--- config.mk ---
export PLATFORM = asap7
export DESIGN_NAME = pc_chain_master_flat
export DESIGN_NICKNAME = d
export VERILOG_FILES = /design/src/rtl/pc_chain_master_if.sv /design/src/rtl/pc_chain_master.sv /design/src/flat_wrapper.sv
export SDC_FILE = /design/constraint.sdc
export NUM_CORES = 1
export LEC_CHECK = 0
export ABC_CLOCK_PERIOD_IN_PS = 1547
export BUFFER_PORTS_ARGS = -buffer_cell BUFx4_ASAP7_75t_R
export CORE_ASPECT_RATIO = 1.2
export CORE_MARGIN = 1
export CORE_UTILIZATION = 56
export CORNER = WC
export DETAILED_ROUTE_END_ITERATION = 16
export PLACE_DENSITY = 0.85
export SLEW_MARGIN = 20
export SYNTH_ARGS = -nofsm -noshare
export SYNTH_HDL_FRONTEND = slang
export SYNTH_SLANG_ARGS = --single-unit
export TNS_END_PERCENT = 100
--- constraint.sdc ---
# times in ps, capacitances in fF
create_clock -name clk -period 1547 [get_ports clk]
set_input_delay 77.35 -clock clk [delete_from_list [all_inputs] [get_ports clk]]
set_output_delay 77.35 -clock clk [all_outputs]
set_load 3 [all_outputs]
--- src/rtl/pc_chain_master_if.sv ---
// ---- pc_chain_master_if : host command/response and pc ring bundle -- rev 1.0 ----
`default_nettype none

interface pc_chain_master_if;
  logic        io_cmd_valid;
  logic        io_cmd_ready;
  logic [1:0]  io_cmd_bits_op;
  logic [15:0] io_cmd_bits_moduleId;
  logic [7:0]  io_cmd_bits_portId;
  logic        io_pcOut_valid;
  logic        io_pcOut_bits_request;
  logic [15:0] io_pcOut_bits_moduleId;
  logic [7:0]  io_pcOut_bits_portId;
  logic [15:0] io_pcOut_bits_pcValue;
  logic [3:0]  io_pcOut_bits_pcType;
  logic        io_pcIn_valid;
  logic        io_pcIn_bits_request;
  logic [15:0] io_pcIn_bits_moduleId;
  logic [7:0]  io_pcIn_bits_portId;
  logic [15:0] io_pcIn_bits_pcValue;
  logic [3:0]  io_pcIn_bits_pcType;
  logic        io_rsp_valid;
  logic        io_rsp_ready;
  logic [15:0] io_rsp_bits_moduleId;
  logic [7:0]  io_rsp_bits_portId;
  logic [15:0] io_rsp_bits_pcValue;
  logic [1:0]  io_rsp_bits_status;
  logic        io_rsp_bits_last;
  logic        io_busy;
  logic        io_stray;

  modport master (
    input  io_cmd_valid, io_cmd_bits_op, io_cmd_bits_moduleId, io_cmd_bits_portId,
    output io_cmd_ready,
    output io_pcOut_valid, io_pcOut_bits_request, io_pcOut_bits_moduleId,
           io_pcOut_bits_portId, io_pcOut_bits_pcValue, io_pcOut_bits_pcType,
    input  io_pcIn_valid, io_pcIn_bits_request, io_pcIn_bits_moduleId,
           io_pcIn_bits_portId, io_pcIn_bits_pcValue, io_pcIn_bits_pcType,
    output io_rsp_valid, io_rsp_bits_moduleId, io_rsp_bits_portId,
           io_rsp_bits_pcValue, io_rsp_bits_status, io_rsp_bits_last,
    input  io_rsp_ready,
    output io_busy, io_stray
  );

  modport slave (
    output io_cmd_valid, io_cmd_bits_op, io_cmd_bits_moduleId, io_cmd_bits_portId,
    input  io_cmd_ready,
    input  io_pcOut_valid, io_pcOut_bits_request, io_pcOut_bits_moduleId,
           io_pcOut_bits_portId, io_pcOut_bits_pcValue, io_pcOut_bits_pcType,
    output io_pcIn_valid, io_pcIn_bits_request, io_pcIn_bits_moduleId,
           io_pcIn_bits_portId, io_pcIn_bits_pcValue, io_pcIn_bits_pcType,
    input  io_rsp_valid, io_rsp_bits_moduleId, io_rsp_bits_portId,
           io_rsp_bits_pcValue, io_rsp_bits_status, io_rsp_bits_last,
    output io_rsp_ready,
    input  io_busy, io_stray
  );
endinterface

`default_nettype wire

--- src/rtl/pc_chain_master.sv ---
// ---- pc_chain_master : head of the perf-counter ring, one outstanding request -- rev 1.0 ----
`default_nettype none

module pc_chain_master #(
  parameter int unsigned NUM_MODULES     = 8,
  parameter int unsigned FIRST_MODULE_ID = 1,
  parameter int unsigned NUM_PORTS       = 2,
  parameter int unsigned TIMEOUT         = 255
) (
  input  logic               clk,
  input  logic               reset,
  pc_chain_master_if.master  bus
);
  localparam int unsigned       CNT_W     = ($clog2(TIMEOUT + 1) > 8) ? $clog2(TIMEOUT + 1) : 8;
  localparam logic [CNT_W-1:0]  TIMEOUT_C = CNT_W'(TIMEOUT);
  localparam logic [15:0]       FIRST_MOD = 16'(FIRST_MODULE_ID);
  localparam logic [15:0]       LAST_MOD  = 16'(FIRST_MODULE_ID + NUM_MODULES - 1);
  localparam logic [7:0]        LAST_PORT = 8'(NUM_PORTS - 1);
  localparam logic [1:0]        OP_SWEEP  = 2'd0;
  localparam logic [1:0]        OP_SINGLE = 2'd1;
  localparam logic [1:0]        OP_CLEAR  = 2'd2;
  localparam logic [3:0]        PC_READ   = 4'd0;
  localparam logic [3:0]        PC_CLEAR  = 4'd2;
  localparam logic [1:0]        ST_OK     = 2'd0;
  localparam logic [1:0]        ST_TMO    = 2'd1;
  localparam logic [1:0]        ST_NORSP  = 2'd2;

  typedef enum logic [1:0] {S_IDLE = 2'd0, S_ISSUE = 2'd1, S_WAIT = 2'd2, S_RESPOND = 2'd3} state_e;

  state_e            state_q, state_d;
  logic [1:0]        op_q, op_d;
  logic [15:0]       mod_q, mod_d;
  logic [7:0]        port_q, port_d;
  logic [CNT_W-1:0]  cnt_q, cnt_d;
  logic              pco_valid_q, pco_valid_d;
  logic              pco_req_q, pco_req_d;
  logic [15:0]       pco_mod_q, pco_mod_d;
  logic [7:0]        pco_port_q, pco_port_d;
  logic [3:0]        pco_type_q, pco_type_d;
  logic [15:0]       rsp_value_q, rsp_value_d;
  logic [1:0]        rsp_status_q, rsp_status_d;
  logic              rsp_last_q, rsp_last_d;
  logic              stray_q, stray_d;

  logic w_match;
  logic w_last;

  assign w_match = bus.io_pcIn_valid && (bus.io_pcIn_bits_moduleId == mod_q)
                   && (bus.io_pcIn_bits_portId == port_q);
  assign w_last  = (op_q != OP_SWEEP) || ((mod_q == LAST_MOD) && (port_q == LAST_PORT));

  always_ff @(posedge clk) begin
    if (!reset) begin
      state_q      <= S_IDLE;
      op_q         <= '0;
      mod_q        <= '0;
      port_q       <= '0;
      cnt_q        <= '0;
      pco_valid_q  <= 1'b0;
      pco_req_q    <= 1'b0;
      pco_mod_q    <= '0;
      pco_port_q   <= '0;
      pco_type_q   <= '0;
      rsp_value_q  <= '0;
      rsp_status_q <= '0;
      rsp_last_q   <= 1'b0;
      stray_q      <= 1'b0;
    end else begin
      state_q      <= state_d;
      op_q         <= op_d;
      mod_q        <= mod_d;
      port_q       <= port_d;
      cnt_q        <= cnt_d;
      pco_valid_q  <= pco_valid_d;
      pco_req_q    <= pco_req_d;
      pco_mod_q    <= pco_mod_d;
      pco_port_q   <= pco_port_d;
      pco_type_q   <= pco_type_d;
      rsp_value_q  <= rsp_value_d;
      rsp_status_q <= rsp_status_d;
      rsp_last_q   <= rsp_last_d;
      stray_q      <= stray_d;
    end
  end

  always_comb begin
    state_d      = state_q;
    op_d         = op_q;
    mod_d        = mod_q;
    port_d       = port_q;
    cnt_d        = cnt_q;
    pco_valid_d  = 1'b0;
    pco_req_d    = pco_req_q;
    pco_mod_d    = pco_mod_q;
    pco_port_d   = pco_port_q;
    pco_type_d   = pco_type_q;
    rsp_value_d  = rsp_value_q;
    rsp_status_d = rsp_status_q;
    rsp_last_d   = rsp_last_q;
    // Every ring packet is stray unless WAIT consumes it below.
    stray_d      = bus.io_pcIn_valid;

    case (state_q)
      S_IDLE: begin
        if (bus.io_cmd_valid) begin
          op_d = bus.io_cmd_bits_op;
          case (bus.io_cmd_bits_op)
            OP_SWEEP: begin
              mod_d   = FIRST_MOD;
              port_d  = 8'd0;
              state_d = S_ISSUE;
            end
            OP_SINGLE: begin
              mod_d   = bus.io_cmd_bits_moduleId;
              port_d  = bus.io_cmd_bits_portId;
              state_d = S_ISSUE;
            end
            OP_CLEAR: begin
              mod_d   = 16'hFFFF;
              port_d  = 8'd0;
              state_d = S_ISSUE;
            end
            default: begin
              mod_d        = bus.io_cmd_bits_moduleId;
              port_d       = bus.io_cmd_bits_portId;
              rsp_value_d  = 16'd0;
              rsp_status_d = ST_NORSP;
              rsp_last_d   = 1'b1;
              state_d      = S_RESPOND;
            end
          endcase
        end
      end
      S_ISSUE: state_d = S_WAIT;
      S_WAIT: begin
        cnt_d = cnt_q + CNT_W'(1);
        if (w_match) begin
          stray_d    = 1'b0;
          rsp_last_d = w_last;
          state_d    = S_RESPOND;
          // A clear finishes when its own broadcast packet comes home.
          if (op_q == OP_CLEAR) begin
            rsp_status_d = ST_OK;
            rsp_value_d  = 16'd0;
          end else if (bus.io_pcIn_bits_request) begin
            rsp_status_d = ST_NORSP;
            rsp_value_d  = 16'd0;
          end else begin
            rsp_status_d = ST_OK;
            rsp_value_d  = bus.io_pcIn_bits_pcValue;
          end
        end else if (cnt_d == TIMEOUT_C) begin
          rsp_status_d = ST_TMO;
          rsp_value_d  = 16'd0;
          rsp_last_d   = w_last;
          state_d      = S_RESPOND;
        end
      end
      S_RESPOND: begin
        if (bus.io_rsp_ready) begin
          if (rsp_last_q) begin
            state_d = S_IDLE;
          end else begin
            state_d = S_ISSUE;
            if (port_q == LAST_PORT) begin
              port_d = 8'd0;
              mod_d  = mod_q + 16'd1;
            end else begin
              port_d = port_q + 8'd1;
            end
          end
        end
      end
      default: state_d = S_IDLE;
    endcase

    if (state_d == S_ISSUE) begin
      pco_valid_d = 1'b1;
      pco_req_d   = 1'b1;
      pco_mod_d   = mod_d;
      pco_port_d  = port_d;
      pco_type_d  = (op_d == OP_CLEAR) ? PC_CLEAR : PC_READ;
      cnt_d       = '0;
    end
  end

  assign bus.io_cmd_ready           = (state_q == S_IDLE);
  assign bus.io_busy                = (state_q != S_IDLE);
  assign bus.io_stray               = stray_q;
  assign bus.io_pcOut_valid         = pco_valid_q;
  assign bus.io_pcOut_bits_request  = pco_req_q;
  assign bus.io_pcOut_bits_moduleId = pco_mod_q;
  assign bus.io_pcOut_bits_portId   = pco_port_q;
  assign bus.io_pcOut_bits_pcValue  = 16'd0;
  assign bus.io_pcOut_bits_pcType   = pco_type_q;
  assign bus.io_rsp_valid           = (state_q == S_RESPOND);
  assign bus.io_rsp_bits_moduleId   = mod_q;
  assign bus.io_rsp_bits_portId     = port_q;
  assign bus.io_rsp_bits_pcValue    = rsp_value_q;
  assign bus.io_rsp_bits_status     = rsp_status_q;
  assign bus.io_rsp_bits_last       = rsp_last_q;
endmodule

`default_nettype wire

--- src/flat_wrapper.sv ---
// flat-port wrapper written by rule: the top's interface ports become plain ports
module pc_chain_master_flat 
#(
  parameter int unsigned NUM_MODULES     = 8,
  parameter int unsigned FIRST_MODULE_ID = 1,
  parameter int unsigned NUM_PORTS       = 2,
  parameter int unsigned TIMEOUT         = 255
)
  (clk, reset, bus_io_cmd_valid, bus_io_cmd_bits_op, bus_io_cmd_bits_moduleId, bus_io_cmd_bits_portId, bus_io_cmd_ready, bus_io_pcOut_valid, bus_io_pcOut_bits_request, bus_io_pcOut_bits_moduleId, bus_io_pcOut_bits_portId, bus_io_pcOut_bits_pcValue, bus_io_pcOut_bits_pcType, bus_io_pcIn_valid, bus_io_pcIn_bits_request, bus_io_pcIn_bits_moduleId, bus_io_pcIn_bits_portId, bus_io_pcIn_bits_pcValue, bus_io_pcIn_bits_pcType, bus_io_rsp_valid, bus_io_rsp_bits_moduleId, bus_io_rsp_bits_portId, bus_io_rsp_bits_pcValue, bus_io_rsp_bits_status, bus_io_rsp_bits_last, bus_io_rsp_ready, bus_io_busy, bus_io_stray);
  pc_chain_master_if bus_i ();
  input  logic clk;
  input  logic reset;
  input wire logic [$bits(bus_i.io_cmd_valid)-1:0] bus_io_cmd_valid;
  input wire logic [$bits(bus_i.io_cmd_bits_op)-1:0] bus_io_cmd_bits_op;
  input wire logic [$bits(bus_i.io_cmd_bits_moduleId)-1:0] bus_io_cmd_bits_moduleId;
  input wire logic [$bits(bus_i.io_cmd_bits_portId)-1:0] bus_io_cmd_bits_portId;
  output wire logic [$bits(bus_i.io_cmd_ready)-1:0] bus_io_cmd_ready;
  output wire logic [$bits(bus_i.io_pcOut_valid)-1:0] bus_io_pcOut_valid;
  output wire logic [$bits(bus_i.io_pcOut_bits_request)-1:0] bus_io_pcOut_bits_request;
  output wire logic [$bits(bus_i.io_pcOut_bits_moduleId)-1:0] bus_io_pcOut_bits_moduleId;
  output wire logic [$bits(bus_i.io_pcOut_bits_portId)-1:0] bus_io_pcOut_bits_portId;
  output wire logic [$bits(bus_i.io_pcOut_bits_pcValue)-1:0] bus_io_pcOut_bits_pcValue;
  output wire logic [$bits(bus_i.io_pcOut_bits_pcType)-1:0] bus_io_pcOut_bits_pcType;
  input wire logic [$bits(bus_i.io_pcIn_valid)-1:0] bus_io_pcIn_valid;
  input wire logic [$bits(bus_i.io_pcIn_bits_request)-1:0] bus_io_pcIn_bits_request;
  input wire logic [$bits(bus_i.io_pcIn_bits_moduleId)-1:0] bus_io_pcIn_bits_moduleId;
  input wire logic [$bits(bus_i.io_pcIn_bits_portId)-1:0] bus_io_pcIn_bits_portId;
  input wire logic [$bits(bus_i.io_pcIn_bits_pcValue)-1:0] bus_io_pcIn_bits_pcValue;
  input wire logic [$bits(bus_i.io_pcIn_bits_pcType)-1:0] bus_io_pcIn_bits_pcType;
  output wire logic [$bits(bus_i.io_rsp_valid)-1:0] bus_io_rsp_valid;
  output wire logic [$bits(bus_i.io_rsp_bits_moduleId)-1:0] bus_io_rsp_bits_moduleId;
  output wire logic [$bits(bus_i.io_rsp_bits_portId)-1:0] bus_io_rsp_bits_portId;
  output wire logic [$bits(bus_i.io_rsp_bits_pcValue)-1:0] bus_io_rsp_bits_pcValue;
  output wire logic [$bits(bus_i.io_rsp_bits_status)-1:0] bus_io_rsp_bits_status;
  output wire logic [$bits(bus_i.io_rsp_bits_last)-1:0] bus_io_rsp_bits_last;
  input wire logic [$bits(bus_i.io_rsp_ready)-1:0] bus_io_rsp_ready;
  output wire logic [$bits(bus_i.io_busy)-1:0] bus_io_busy;
  output wire logic [$bits(bus_i.io_stray)-1:0] bus_io_stray;
  assign bus_i.io_cmd_valid = bus_io_cmd_valid;
  assign bus_i.io_cmd_bits_op = bus_io_cmd_bits_op;
  assign bus_i.io_cmd_bits_moduleId = bus_io_cmd_bits_moduleId;
  assign bus_i.io_cmd_bits_portId = bus_io_cmd_bits_portId;
  assign bus_io_cmd_ready = bus_i.io_cmd_ready;
  assign bus_io_pcOut_valid = bus_i.io_pcOut_valid;
  assign bus_io_pcOut_bits_request = bus_i.io_pcOut_bits_request;
  assign bus_io_pcOut_bits_moduleId = bus_i.io_pcOut_bits_moduleId;
  assign bus_io_pcOut_bits_portId = bus_i.io_pcOut_bits_portId;
  assign bus_io_pcOut_bits_pcValue = bus_i.io_pcOut_bits_pcValue;
  assign bus_io_pcOut_bits_pcType = bus_i.io_pcOut_bits_pcType;
  assign bus_i.io_pcIn_valid = bus_io_pcIn_valid;
  assign bus_i.io_pcIn_bits_request = bus_io_pcIn_bits_request;
  assign bus_i.io_pcIn_bits_moduleId = bus_io_pcIn_bits_moduleId;
  assign bus_i.io_pcIn_bits_portId = bus_io_pcIn_bits_portId;
  assign bus_i.io_pcIn_bits_pcValue = bus_io_pcIn_bits_pcValue;
  assign bus_i.io_pcIn_bits_pcType = bus_io_pcIn_bits_pcType;
  assign bus_io_rsp_valid = bus_i.io_rsp_valid;
  assign bus_io_rsp_bits_moduleId = bus_i.io_rsp_bits_moduleId;
  assign bus_io_rsp_bits_portId = bus_i.io_rsp_bits_portId;
  assign bus_io_rsp_bits_pcValue = bus_i.io_rsp_bits_pcValue;
  assign bus_io_rsp_bits_status = bus_i.io_rsp_bits_status;
  assign bus_io_rsp_bits_last = bus_i.io_rsp_bits_last;
  assign bus_i.io_rsp_ready = bus_io_rsp_ready;
  assign bus_io_busy = bus_i.io_busy;
  assign bus_io_stray = bus_i.io_stray;
  pc_chain_master #(.NUM_MODULES(NUM_MODULES), .FIRST_MODULE_ID(FIRST_MODULE_ID), .NUM_PORTS(NUM_PORTS), .TIMEOUT(TIMEOUT)) u_core (.clk(clk), .reset(reset), .bus(bus_i));
endmodule
Word level (Yosys, flattened, before mapping)
Index checks and enable logic that the tools add are counted.
Widths: inputs -> output; s select.
Word-level totals
  bits in registers: 86
  output and inout port bits: 93
  word-level logic and storage cells: 91
Cells by class
  $add $sub $neg: 3
  equality and inequality tests: 16
  muxes and demuxes: 44
  bitwise logic cells: 1
  reductions and logical operators: 13
Operators by type and width (count)
  $mux 16: 10
  $pmux 16 s2: 3
  $mux 8: 5
  $mux 2: 14
  $add 16x1->16 const B: 1
  $add 8x1->8 const B: 2
  $eq 16x16->1: 1
  $eq 16x4->1 const B: 1
  $pmux 8 s2: 1
  $eq 2x2->1 const B: 5
  $eq 8x1->1 const B: 1
  $eq 8x8->1: 1
  $eq 8x8->1 const B: 1
  $mux 1: 8
  $pmux 2 s4: 1
  $eq 2x1->1 const B: 3
  $reduce_bool 2->1: 3
  $logic_not 2->1: 2
  $ne 2x2->1 const B: 2
  $pmux 2 s2: 1
  $reduce_and 4->1: 1
  $reduce_or 2->1: 2
  $logic_and 1x1->1: 3
  $ne 3x1->1 const B: 1
  other kinds (4): 4

Logic depth before layout (Yosys ltp)
Gate-level depths: netlist (run 1).
  word-level depth: 7
  gate-level depth with buffers: 11
  gate-level depth less buffers: 7

Worst setup path before layout (run 1)
No wires, ideal clock.
  path type: reg-to-reg
  start: reg u_core.mod_q[14] (netlist: u_core.bus.io_rsp_bits_moduleId[14])
  end: reg u_core.pco_mod_q[11] (netlist: u_core.bus.io_pcOut_bits_moduleId[11])
  library setup time: 27.6 ps
  arrival: 539.0 ps
  setup slack: 980.5 ps
  cell stages (with the launch flop): 10
  clock period less this slack: 566.5 ps
  path through: DFFHQNx1 XNOR2x2 OR4x1 OR4x1 OR5x1 AO21x1 BUFx3 NAND2x1 OA211x2 BUFx2
Between the ends
  cells in the longest elaborated chain, start to end: 6
Ends and longest elaborated chain
  start, declared: RTL line pc_chain_master.sv:32  | logic [15:0] mod_q, mod_d;
  start signal, assigned: RTL line pc_chain_master.sv:71  | mod_q <= mod_d;
  $eq 16x16->1: RTL line pc_chain_master.sv:48  | assign w_match = bus.io_pcIn_valid && (bus.io_pcIn_bits_moduleId == mod_q)
  $logic_and 1x1->1: RTL line pc_chain_master.sv:48
  $logic_and 1x1->1: RTL line pc_chain_master.sv:49  | && (bus.io_pcIn_bits_portId == port_q);
  $mux 2: RTL line pc_chain_master.sv:137  | if (w_match) begin
  $pmux 2 s4: RTL line pc_chain_master.sv:103  | case (state_q)
  $eq 2x1->1: RTL line pc_chain_master.sv:177  | if (state_d == S_ISSUE) begin
  end signal, assigned: RTL line pc_chain_master.sv:76  | pco_mod_q <= pco_mod_d;
  end, declared: RTL line pc_chain_master.sv:37  | logic [15:0] pco_mod_q, pco_mod_d;
Every way passes these cells.
A chain may end at the register's enable or synchronous reset.

Final worst setup path (run 1)
  start: reg u_core.port_q[3] (netlist: u_core.bus.io_rsp_bits_portId[3])
  end: reg u_core.cnt_q[6]
Between the ends
  cells in the longest elaborated chain, start to end: 6
Ends and longest elaborated chain
  start, declared: RTL line pc_chain_master.sv:33  | logic [7:0] port_q, port_d;
  start signal, assigned: RTL line pc_chain_master.sv:72  | port_q <= port_d;
  $eq 8x8->1: RTL line pc_chain_master.sv:49
  $logic_and 1x1->1: RTL line pc_chain_master.sv:49
  $mux 2: RTL line pc_chain_master.sv:137
  $pmux 2 s4: RTL line pc_chain_master.sv:103
  $eq 2x1->1: RTL line pc_chain_master.sv:177
  $reduce_or 2->1 (no line)
  end signal, assigned: RTL line pc_chain_master.sv:73  | cnt_q <= cnt_d;
  end, declared: RTL line pc_chain_master.sv:34  | logic [CNT_W-1:0] cnt_q, cnt_d;
Every way passes these cells.

==> flow_summary_export.csv, run 1 <==
group,metric,value,unit
clock_tree,cts_buffer_depth,2,
sta,timing.fmax,1411,MHz
floorplanning,top_level_ports,169,
clock_tree,cts_resized,0,
critical_path,worstReg2RegStart,"u_core.bus.io_rsp_bits_portId[3]$_SDFF_PN0_",
drt,routed_via_density,7.189,
critical_path,crit_slowest_cell,"DFFHQNx1",
floorplanning,rows,43,
critical_path,crit_path_start_kind,"flop",
floorplanning,die_w,11.93,um
floorplanning,core,114.7,um2
floorplanning,initial_utilization,57.78,%
synth,syn_inst,551,
synth,synth.yosys.seq_area_share,36.51,%
sta,min_period,708.7,ps
synth,syn-cell-area,66.30,um2
place,dp_cells,750,
critical_path,r2r-end,"u_core.cnt_q[6]$_SDFFE_PP0P_",
sta,fin_crit_sh,45.81,%
critical_path,r2r_slack,838,ps
finish,fin_nets,751,
global_routing,grt_overflow,0,
drt,drtPass1Iterations,4,
finish,drive_gt1_share,37.06,%
synth,synth-seq-cells,83,
sta,tightest_slew,243.4,ps
pwr,power_density,1599,nW/um2
clock_tree,cts_tree,"done",
drt,wl_m3,801,um
global_routing,grt_max_degree,63,
finish,areaGrowthSynthToFinish,24.30,%
sta,hold_violations,0,
drt,drcViolationCount,0,
drt,antenna_left,0,
clock_tree,post-cts-setup-buffers,0,
clock_tree,cts_num_sinks,83,
sta,fin_ws,838.3,ps
sta,rsz0062_at_grt,"no",
global_routing,grt_pass1_vias,5264,
synth,syn_avg_cell_area,0.1203,um2
place,io_buffers,145,
critical_path,crit_family,"simple AND/OR/NAND/NOR gates",
clock_tree,cts_max_level,3,
critical_path,arrival,801,ps
place,routabilityCongestion,0.5971,
hold_path,holdCritStartpoint,"bus_io_pcIn_valid",
synth,ys_warn_count,1,
synth,yosys.area.top_type,"DFFHQNx1",
global_routing,grt_use_total,12.20,%
critical_path,cp.required,1639,ps
sta,skew,5.979,ps
synth,synthDistinctLibCells,32,
drt,drt-initial-drc-count,173,
drt,wl_m2,521,um
hold_path,hold_depth,2,
critical_path,crit_start,"u_core.bus.io_rsp_bits_portId[3]$_SDFF_PN0_",
clock_tree,cts_hold_buf,0,
clock_tree,clk_pin_slew,38,ps
pwr,ir_drop,0.0009022,V
sta,finalSetupViolations,0,
critical_path,crit_fanout,16,
sta,fin_setup_tns,0,ps
place,dp_hpwl,1270,um
clock_tree,clock_latency,93,ps
sta,drv_slew,0,
finish,fin_cells,766,
drt,dr_wl_m4,203,um
place,dp_slack,847.8,ps
drt,vias,5507,
synth,synth_area_leaders,"DFFHQNx1 (37%), AO21x1 (6.6%), INVx1 (6.1%)",
synth,yosysTopAreaCellShare,36.51,%
floorplanning,die_area,166.1,um2
job,drv_cap,0,
drt,wire_per_inst,2.161,um
pwr,leakage,1155,nW
critical_path,slowest_delay,131,ps
run_status,status,"finished clean",
floorplanning,chipHeight,13.92,um
sta,slew_headroom,23.95,%
critical_path,path_cells,"XNOR2x1, OR4x1, OR4x1, OR5x1, AO21x1, BUFx2, AND2x2, AND2x2",
critical_path,critPathKind,"reg2reg",
critical_path,cp_num_buf_inv,1,
critical_path,ff2ff_path_depth,8,
hold_path,hold_path_class,"in2reg",
global_routing,grt_pass1_wl,2555,um
clock_tree,cts-root-buf,"BUFx4",
drt,drt_wl_total,1655,um
finish,diodes,0,
hold_path,hold_path_end,"u_core.bus.io_stray$_SDFF_PN0_",
drt,maxUsedRoutingLayer,"M5",
clock_tree,cts-buffers-inserted,9,
critical_path,critPathCaptureType,"flop",
cells in the final DEF (no fill, tap or decap), types with 13 or more instances in the layout:
cell      netlist  final
XNOR2x2        17     17
DFFHQNx1       83     83
OR3x1          14     14
AND2x2         24     24
AO21x1         50     50
OR4x1          14     14
NOR2x1         13     13
AND3x1         41     41
NAND2x1        22     22
TIELOx1         1     19
AO22x1         22     22
INVx1          92     92
BUFx4           0    154
OA21x2         22     22
worst max path at each step:
stage / endpoint / slack (ps) / depth (start not counted)
floorplan: u_core.bus.io_pcOut_bits_moduleId[11]$_SDFFE_PN0P_ / 980 / 9
CTS: u_core.cnt_q[6]$_SDFFE_PP0P_ / 842 / 8
detailed placement: u_core.cnt_q[6]$_SDFFE_PP0P_ / 848 / 8
finish: u_core.cnt_q[6]$_SDFFE_PP0P_ / 838 / 8
global placement: u_core.cnt_q[6]$_SDFFE_PP0P_ / 855 / 8
global route: u_core.cnt_q[6]$_SDFFE_PP0P_ / 823 / 8
worst reg2reg max path: stages (launching register included):
cell,delay [ps]
DFFHQNx1,131
XNOR2x1,52
OR4x1,70
OR4x1,66
OR5x1,104
AO21x1,100
BUFx2,88
AND2x2,59
AND2x2,38
cell usage after synthesis:
cell / instances
OR4x1: 14
AO22x1: 22
AO222x2: 2
OA211x2: 11
BUFx2: 47
OA21x2: 22
AND5x2: 1
AO32x1: 8
AND4x1: 9
AOI21x1: 3
XOR2x2: 1
XNOR2x2: 17
NOR2x1: 13
AO221x1: 12
BUFx6f: 1
AND3x1: 41
TIELOx1: 1
DFFHQNx1: 83
NAND2x1: 22
OR2x2: 8
AND5x1: 3
OR5x1: 7
XNOR2x1: 3
AO21x1: 50
OA222x2: 1
BUFx3: 6
INVx1: 92
NOR3x1: 2
AND2x2: 24
OAI22x1: 3
OAI21x1: 8
OR3x1: 14
power by group:
group	internal (W)	switching (W)
sequential	0.0000554	0.00000379
clock	0.0000145	0.0000169
combinational	0.0000203	0.0000198
final cells by class:
type	count	area (um2)
Timing Repair Buffer	149	15.18
Clock inverter	3	0.2187
Inverter	92	4.024
Multi-Input combinational cell	321	33.93
Tap cell	86	2.508
Clock buffer	13	1.516
Sequential cell	83	24.20
Tie cell	19	0.8311
Fill cell	618	32.32
kinds of logic (layout without fill, tap and decap cells):
logic type	Yosys count	count (layout)	synth area share, %
XOR/XNOR	21	21	5.146
AND/OR/NAND/NOR	158	158	22.32
buffers and inverters	146	257	12.25
other	1	19	0.06598
AO/OA/AOI/OAI	142	142	23.71
flip-flops	83	83	36.51
stage by stage:
step | util [%] | instance area [um2] | hold slack (ps) | total power (W)
2_1_floorplan | - | 67.08 | 80.21 | 0.00009046
3_3_place_gp | 70.11 | 80.44 | 97.88 | 0.0001011
3_5_place_dp | 70.31 | 80.67 | 98.06 | 0.0001020
4_1_cts | 71.83 | 82.41 | 16.59 | 0.0001316
5_1_grt | 71.83 | 82.41 | 11.50 | 0.0001353
6_report | 71.83 | 82.41 | 18.08 | 0.0001317
sequential cells by signal, indices dropped and copies added (netlist names):
register                           count
u_core.bus.io_rsp_bits_status          2
u_core.bus.io_pcOut_bits_request       1
u_core.bus.io_stray                    1
u_core.op_q                            2
u_core.bus.io_pcOut_bits_moduleId     16
u_core.bus.io_pcOut_valid              1
u_core.state_q                         2
u_core.bus.io_rsp_bits_portId          8
u_core.bus.io_pcOut_bits_portId        8
u_core.bus.io_pcOut_bits_pcType        1
u_core.bus.io_rsp_bits_last            1
u_core.cnt_q                           8
u_core.bus.io_rsp_bits_pcValue        16
u_core.bus.io_rsp_bits_moduleId       16
per-layer routing:
| layer | vias up | GRT usage (%) |
|---|---|---|
| M7 | - | 0 |
| M6 | 0 | 0 |
| M5 | 0 | 6.222 |
| M4 | 135 | 4.163 |
| M3 | 455 | 24.39 |
| M2 | 2822 | 25.05 |
| M1 | 2095 | - |
(Power assumes the default switching activity.)
==> inputs of run 2 (changes only) <==
--- a/config.mk
+++ b/config.mk
@@ -5,14 +5,14 @@
 export SDC_FILE = /design/constraint.sdc
 export NUM_CORES = 1
 export LEC_CHECK = 0
-export ABC_CLOCK_PERIOD_IN_PS = 1547
+export ABC_CLOCK_PERIOD_IN_PS = 580
 export BUFFER_PORTS_ARGS = -buffer_cell BUFx4_ASAP7_75t_R
 export CORE_ASPECT_RATIO = 1.2
 export CORE_MARGIN = 1
-export CORE_UTILIZATION = 56
+export CORE_UTILIZATION = 47
 export CORNER = WC
 export DETAILED_ROUTE_END_ITERATION = 16
-export PLACE_DENSITY = 0.85
+export PLACE_DENSITY = 0.76
 export SLEW_MARGIN = 20
 export SYNTH_ARGS = -nofsm -noshare
 export SYNTH_HDL_FRONTEND = slang
==> constraint.sdc (replaced) <==
# times in ps, capacitances in fF
create_clock -name clk -period 580 [get_ports clk]
set_input_delay 29 -clock clk [delete_from_list [all_inputs] [get_ports clk]]
set_output_delay 29 -clock clk [all_outputs]
set_load 3 [all_outputs]
==> flow_summary_export.csv, run 2 (same netlist as run 1, synthesis figures left out) <==
group,metric,value,unit
sta,slew_headroom,44.87,%
drt,drt-initial-drc-count,162,
sta,rsz0062_at_grt,"no",
sta,drv_slew,0,
clock_tree,cts_tree,"done",
finish,multi_input_area,33.94,um2
clock_tree,cts_buffer_depth,2,
floorplanning,die_w,12.84,um
job,drv_cap,0,
drt,wl_m3,858,um
finish,nFillCells,775,
global_routing,grt_pass1_vias,5549,
sta,fin_crit_sh,98.14,%
finish,regArea,24.20,um2
drt,antenna_left,0,
drt,vias,5795,
clock_tree,clk_pin_slew,45,ps
sta,tightest_slew,176.4,ps
run_status,status,"finished clean",
pwr,ir_drop,0.002647,V
hold_path,hold_path_class,"in2reg",
sta,min_period,569.2,ps
drt,wire_per_inst,2.108,um
global_routing,grt_max_degree,63,
clock_tree,clock_latency,98,ps
finish,final_common_cell,"BUFx4",
global_routing,grt_pass1_wl,2694,um
global_routing,grt_overflow,0,
sta,fin_ws,10.81,ps
sta,finalSetupViolations,0,
place,dp_slack,19.72,ps
floorplanning,die_area,192.7,um2
pwr,leakage,1229,nW
place,routabilityCongestion,0.6041,
sta,fin_setup_tns,0,ps
critical_path,arrival,644,ps
drt,routed_via_density,6.940,
sta,whs,7.899,ps
floorplanning,top_level_ports,169,
floorplanning,chipHeight,15.01,um
critical_path,crit_path_start_kind,"flop",
drt,drtPass1Iterations,3,
clock_tree,post-cts-setup-buffers,0,
drt,drt_wl_total,1760,um
clock_tree,cts-root-buf,"BUFx4",
finish,diodes,0,
pwr,power_density,4186,nW/um2
drt,drcViolationCount,0,
finish,fin_nets,812,
critical_path,cp.required,655,ps
global_routing,grt_use_total,10.95,%
place,io_buffers,145,
finish,areaGrowthSynthToFinish,32.13,%
critical_path,crit_fanout,19,
sta,hold_violations,0,
finish,drive_gt1_share,42.38,%
clock_tree,cts-buffers-inserted,9,
floorplanning,rows,47,
critical_path,critPathKind,"reg2reg",
sta,timing.fmax,1757,MHz
floorplanning,core,137.1,um2
drt,dr_wl_m4,188,um
sta,skew,7.980,ps
pwr,power,0.0003667,W
floorplanning,initial_utilization,48.37,%
place,dp_hpwl,1346,um
critical_path,critPathCaptureType,"flop",
clock_tree,cts_num_sinks,83,
drt,wl_m2,589,um
finish,final_cell_mix,"BUFx4 (154), INVx1 (92), DFFHQNx1 (83)",
clock_tree,cts_max_level,3,
[run 2: changes by cell type in the layout (fill, tap and decap cells not counted), sizes merged]
| cell | previous run | this run |
|---|---|---|
| INV | 95 | 97 |
| CKINVDC | 0 | 1 |
| BUF | 162 | 220 |
[run 2: final timing paths]
path	from	endpoint	slack, ps	cells past startpoint
max reg2reg	u_core.bus.io_rsp_bits_moduleId[14]$_SDFF_PN0_	u_core.bus.io_pcOut_bits_portId[4]$_SDFFE_PN0P_	11	8
min	bus_io_cmd_bits_portId[5]	u_core.bus.io_rsp_bits_portId[5]$_SDFF_PN0_	8	3
min reg2reg	u_core.bus.io_rsp_bits_pcValue[10]$_SDFFE_PN0P_	u_core.bus.io_rsp_bits_pcValue[10]$_SDFFE_PN0P_	99	2
max	u_core.bus.io_rsp_bits_moduleId[14]$_SDFF_PN0_	u_core.bus.io_pcOut_bits_portId[4]$_SDFFE_PN0P_	11	8
[run 2: layout make-up]
class,count,share of cell area (%)
Tie cell,19,0.9487
Sequential cell,83,27.63
Timing Repair Buffer,210,22.40
Inverter,92,4.594
Clock buffer,10,1.548
Multi-Input combinational cell,321,38.75
Tap cell,94,3.129
Clock inverter,6,0.9987
[run 2: where the power goes]
part | internal (W) | switching [W]
combinational | 0.0000588 | 0.0000574
clock | 0.0000415 | 0.0000534
sequential | 0.000148 | 0.00000679
[run 2: metal layers]
metal	up-vias	global-route usage, %	share of wire, %
M1	2218	-	-
M2	3017	21.77	33
M3	424	22.40	49
M4	136	4.194	11
M5	0	5.076	7.0
M6	0	0	0
M7	-	0	0
[run 2: worst max-delay path: stages, from the launching register on]
cell and delay [ps]:
DFFHQNx1 91, XNOR2x2 60, OR4x1 58, OR4x1 68, OR5x1 97, BUFx2 47
AOI21x1 22, BUFx3 58, AO21x1 39
[run 2: through the flow]
| stage | utilization, % | area [um2] | std cells |
|---|---|---|---|
| floorplan | - | 67.08 | 569 |
| global placement | 60.31 | 82.65 | 782 |
| detailed placement | 60.31 | 82.65 | 782 |
| CTS | 63.90 | 87.58 | 835 |
| global route | 63.91 | 87.60 | 835 |
| finish | 63.91 | 87.60 | 835 |
[run 2: timing repair]
| action | CTS | global route |
|---|---|---|
| hold buffers | 37 | 0 |
| hold endpoints to repair | 20 | 0 |
| endpoints found under the setup margin | 0 | 1 |
| gates resized for setup | 0 | 1 |
==> inputs of run 3 (changes only) <==
--- a/config.mk
+++ b/config.mk
@@ -9,10 +9,11 @@
 export BUFFER_PORTS_ARGS = -buffer_cell BUFx4_ASAP7_75t_R
 export CORE_ASPECT_RATIO = 1.2
 export CORE_MARGIN = 1
-export CORE_UTILIZATION = 47
+export CORE_UTILIZATION = 48
 export CORNER = WC
+export CTS_BUF_LIST = BUFx2_ASAP7_75t_R BUFx4_ASAP7_75t_R BUFx8_ASAP7_75t_R
 export DETAILED_ROUTE_END_ITERATION = 16
-export PLACE_DENSITY = 0.76
+export PLACE_DENSITY = 0.77
 export SLEW_MARGIN = 20
 export SYNTH_ARGS = -nofsm -noshare
 export SYNTH_HDL_FRONTEND = slang
==> flow_summary_export.csv, run 3 (same netlist as run 1, synthesis figures left out) <==
group,metric,value,unit
pwr,power_density,4018,nW/um2
critical_path,crit_family,"simple AND/OR/NAND/NOR gates",
global_routing,m2_usage,21.78,%
finish,diodes,0,
critical_path,ff2ff_path_depth,8,
floorplanning,top_level_ports,169,
place,dp_hpwl,1333,um
drt,routed_via_density,6.899,
critical_path,critPathCaptureType,"flop",
critical_path,r2r_slack,27,ps
critical_path,path_cells,"XNOR2x2, OR4x1, OR4x1, OR5x1, AO21x1, BUFx6f, AND2x2, AND2x2",
floorplanning,initial_utilization,48.86,%
sta,slew_headroom,45.80,%
critical_path,slowest_delay,97,ps
sta,fin_setup_tns,0,ps
global_routing,grt_pass1_vias,5458,
global_routing,grt_max_degree,63,
pwr,leakage,1213,nW
sta,skew,7.268,ps
sta,rsz0062_at_grt,"no",
critical_path,cp_num_buf_inv,1,
sta,tightest_slew,173.4,ps
critical_path,cp.depth,8,
global_routing,grt_pass1_wl,2659,um
clock_tree,cts_tree,"done",
place,routabilityCongestion,0.6137,
drt,antenna_left,0,
drt,drt-initial-drc-count,167,
drt,vias,5740,
floorplanning,die_w,12.73,um
global_routing,grt_use_total,10.93,%
global_routing,grt.busiest_layer,"M3",
sta,drv_slew,0,
run_status,status,"finished clean",
finish,final_common_cell,"BUFx4",
floorplanning,chipHeight,14.87,um
clock_tree,cts_max_level,3,
job,drv_cap,0,
global_routing,m4_usage,3.119,%
finish,drive_gt1_share,42.01,%
global_routing,use_m3,23.10,%
floorplanning,core,135.7,um2
finish,nFillCells,759,
pwr,ir_drop,0.002323,V
critical_path,worstReg2RegStart,"u_core.bus.io_rsp_bits_moduleId[14]$_SDFF_PN0_",
finish,fin_cells,832,
clock_tree,cts-root-buf,"BUFx4",
finish,areaGrowthSynthToFinish,30.75,%
clock_tree,cts_num_sinks,83,
hold_path,hold_depth,3,
critical_path,critPathKind,"reg2reg",
sta,timing.fmax,1807,MHz
sta,fin_crit_sh,95.42,%
drt,drcViolationCount,0,
finish,final_cell_mix,"BUFx4 (154), INVx1 (92), DFFHQNx1 (83)",
sta,whs,7.801,ps
hold_path,hold_path_class,"in2reg",
clock_tree,clock_latency,97,ps
clock_tree,cts-buffers-inserted,9,
critical_path,crit_fanout,30,
clock_tree,cts_buffer_depth,2,
floorplanning,rows,47,
critical_path,worstSetupEndpoint,"u_core.cnt_q[6]$_SDFFE_PP0P_",
place,io_buffers,145,
sta,min_period,553.5,ps
drt,wire_per_inst,2.077,um
drt,drtPass1Iterations,7,
clock_tree,clk_pin_slew,40,ps
floorplanning,die_area,189.3,um2
sta,finalSetupViolations,0,
drt,drt_wl_total,1728,um
sta,hold_violations,0,
critical_path,crit_slowest_cell,"OR5x1",
critical_path,crit_start,"u_core.bus.io_rsp_bits_moduleId[14]$_SDFF_PN0_",
place,dp_cells,779,
global_routing,grt_overflow,0,
critical_path,arrival,650,ps
finish,fin_nets,809,
critical_path,cp.required,676,ps
critical_path,r2r-end,"u_core.cnt_q[6]$_SDFFE_PP0P_",
critical_path,crit_path_start_kind,"flop",
## run 3: worst min path at each step
stage                                         start                                     endpoint  slack, ps
final                     bus_io_cmd_bits_portId[5]  u_core.bus.io_rsp_bits_portId[5]$_SDFF_PN0_          8
after global routing      bus_io_cmd_bits_portId[5]  u_core.bus.io_rsp_bits_portId[5]$_SDFF_PN0_          3
after CTS                 bus_io_cmd_bits_portId[5]  u_core.bus.io_rsp_bits_portId[5]$_SDFF_PN0_          7
after detailed placement          bus_io_pcIn_valid               u_core.bus.io_stray$_SDFF_PN0_         77
after global placement            bus_io_pcIn_valid               u_core.bus.io_stray$_SDFF_PN0_         76
after floorplan                   bus_io_pcIn_valid               u_core.bus.io_stray$_SDFF_PN0_         32
## run 3: area by class of cell
type / count / area, um2 / area share, %
sequential: 83 / 24.20 / 27.92
multi-input combinational: 321 / 33.93 / 39.14
tie: 19 / 0.8311 / 0.9588
timing repair buffer: 207 / 19.39 / 22.37
clock buffer: 9 / 0.9185 / 1.060
inverter: 92 / 4.024 / 4.643
clock inverter: 7 / 0.6415 / 0.7401
tap: 94 / 2.741 / 3.162
## run 3: per-stage QoR
stage | total power (W) | worst slack [ps] | utilization, % | area, um2
6_report | 0.0003483 | 26.54 | 63.88 | 86.68
5_1_grt | 0.0003586 | 16.46 | 63.88 | 86.68
4_1_cts | 0.0003485 | 26.47 | 63.88 | 86.68
3_5_place_dp | 0.0002726 | 30.78 | 60.75 | 82.42
3_3_place_gp | 0.0002719 | 35.93 | 60.75 | 82.42
2_1_floorplan | 0.0002399 | 13.48 | - | 67.08
## run 3: layer usage
| metal | vias up | part of all wire [%] | wire length (um) |
|---|---|---|---|
| M1 | 2212 | - | - |
| M3 | 439 | 51 | 873 |
| M5 | 0 | 6.3 | 108 |
| M4 | 134 | 10 | 175 |
| M7 | - | 0 | 0 |
| M2 | 2955 | 33 | 570 |
| M6 | 0 | 0 | 0 |
## run 3: power by group
part / switching, W / internal (W)
logic: 0.0000571 / 0.0000583
clock network: 0.0000500 / 0.0000273
registers: 0.00000681 / 0.000148
## run 3: worst min-delay path, stage by stage
cell	delay (ps)
BUFx4	33
AO32x1	29
OA21x2	36
## run 3: repair_timing
item / CTS / global route
setup buffers: 0 / 0
hold buffers: 37 / 0
resized for setup: 0 / 0
endpoints found under the hold margin: 20 / 0
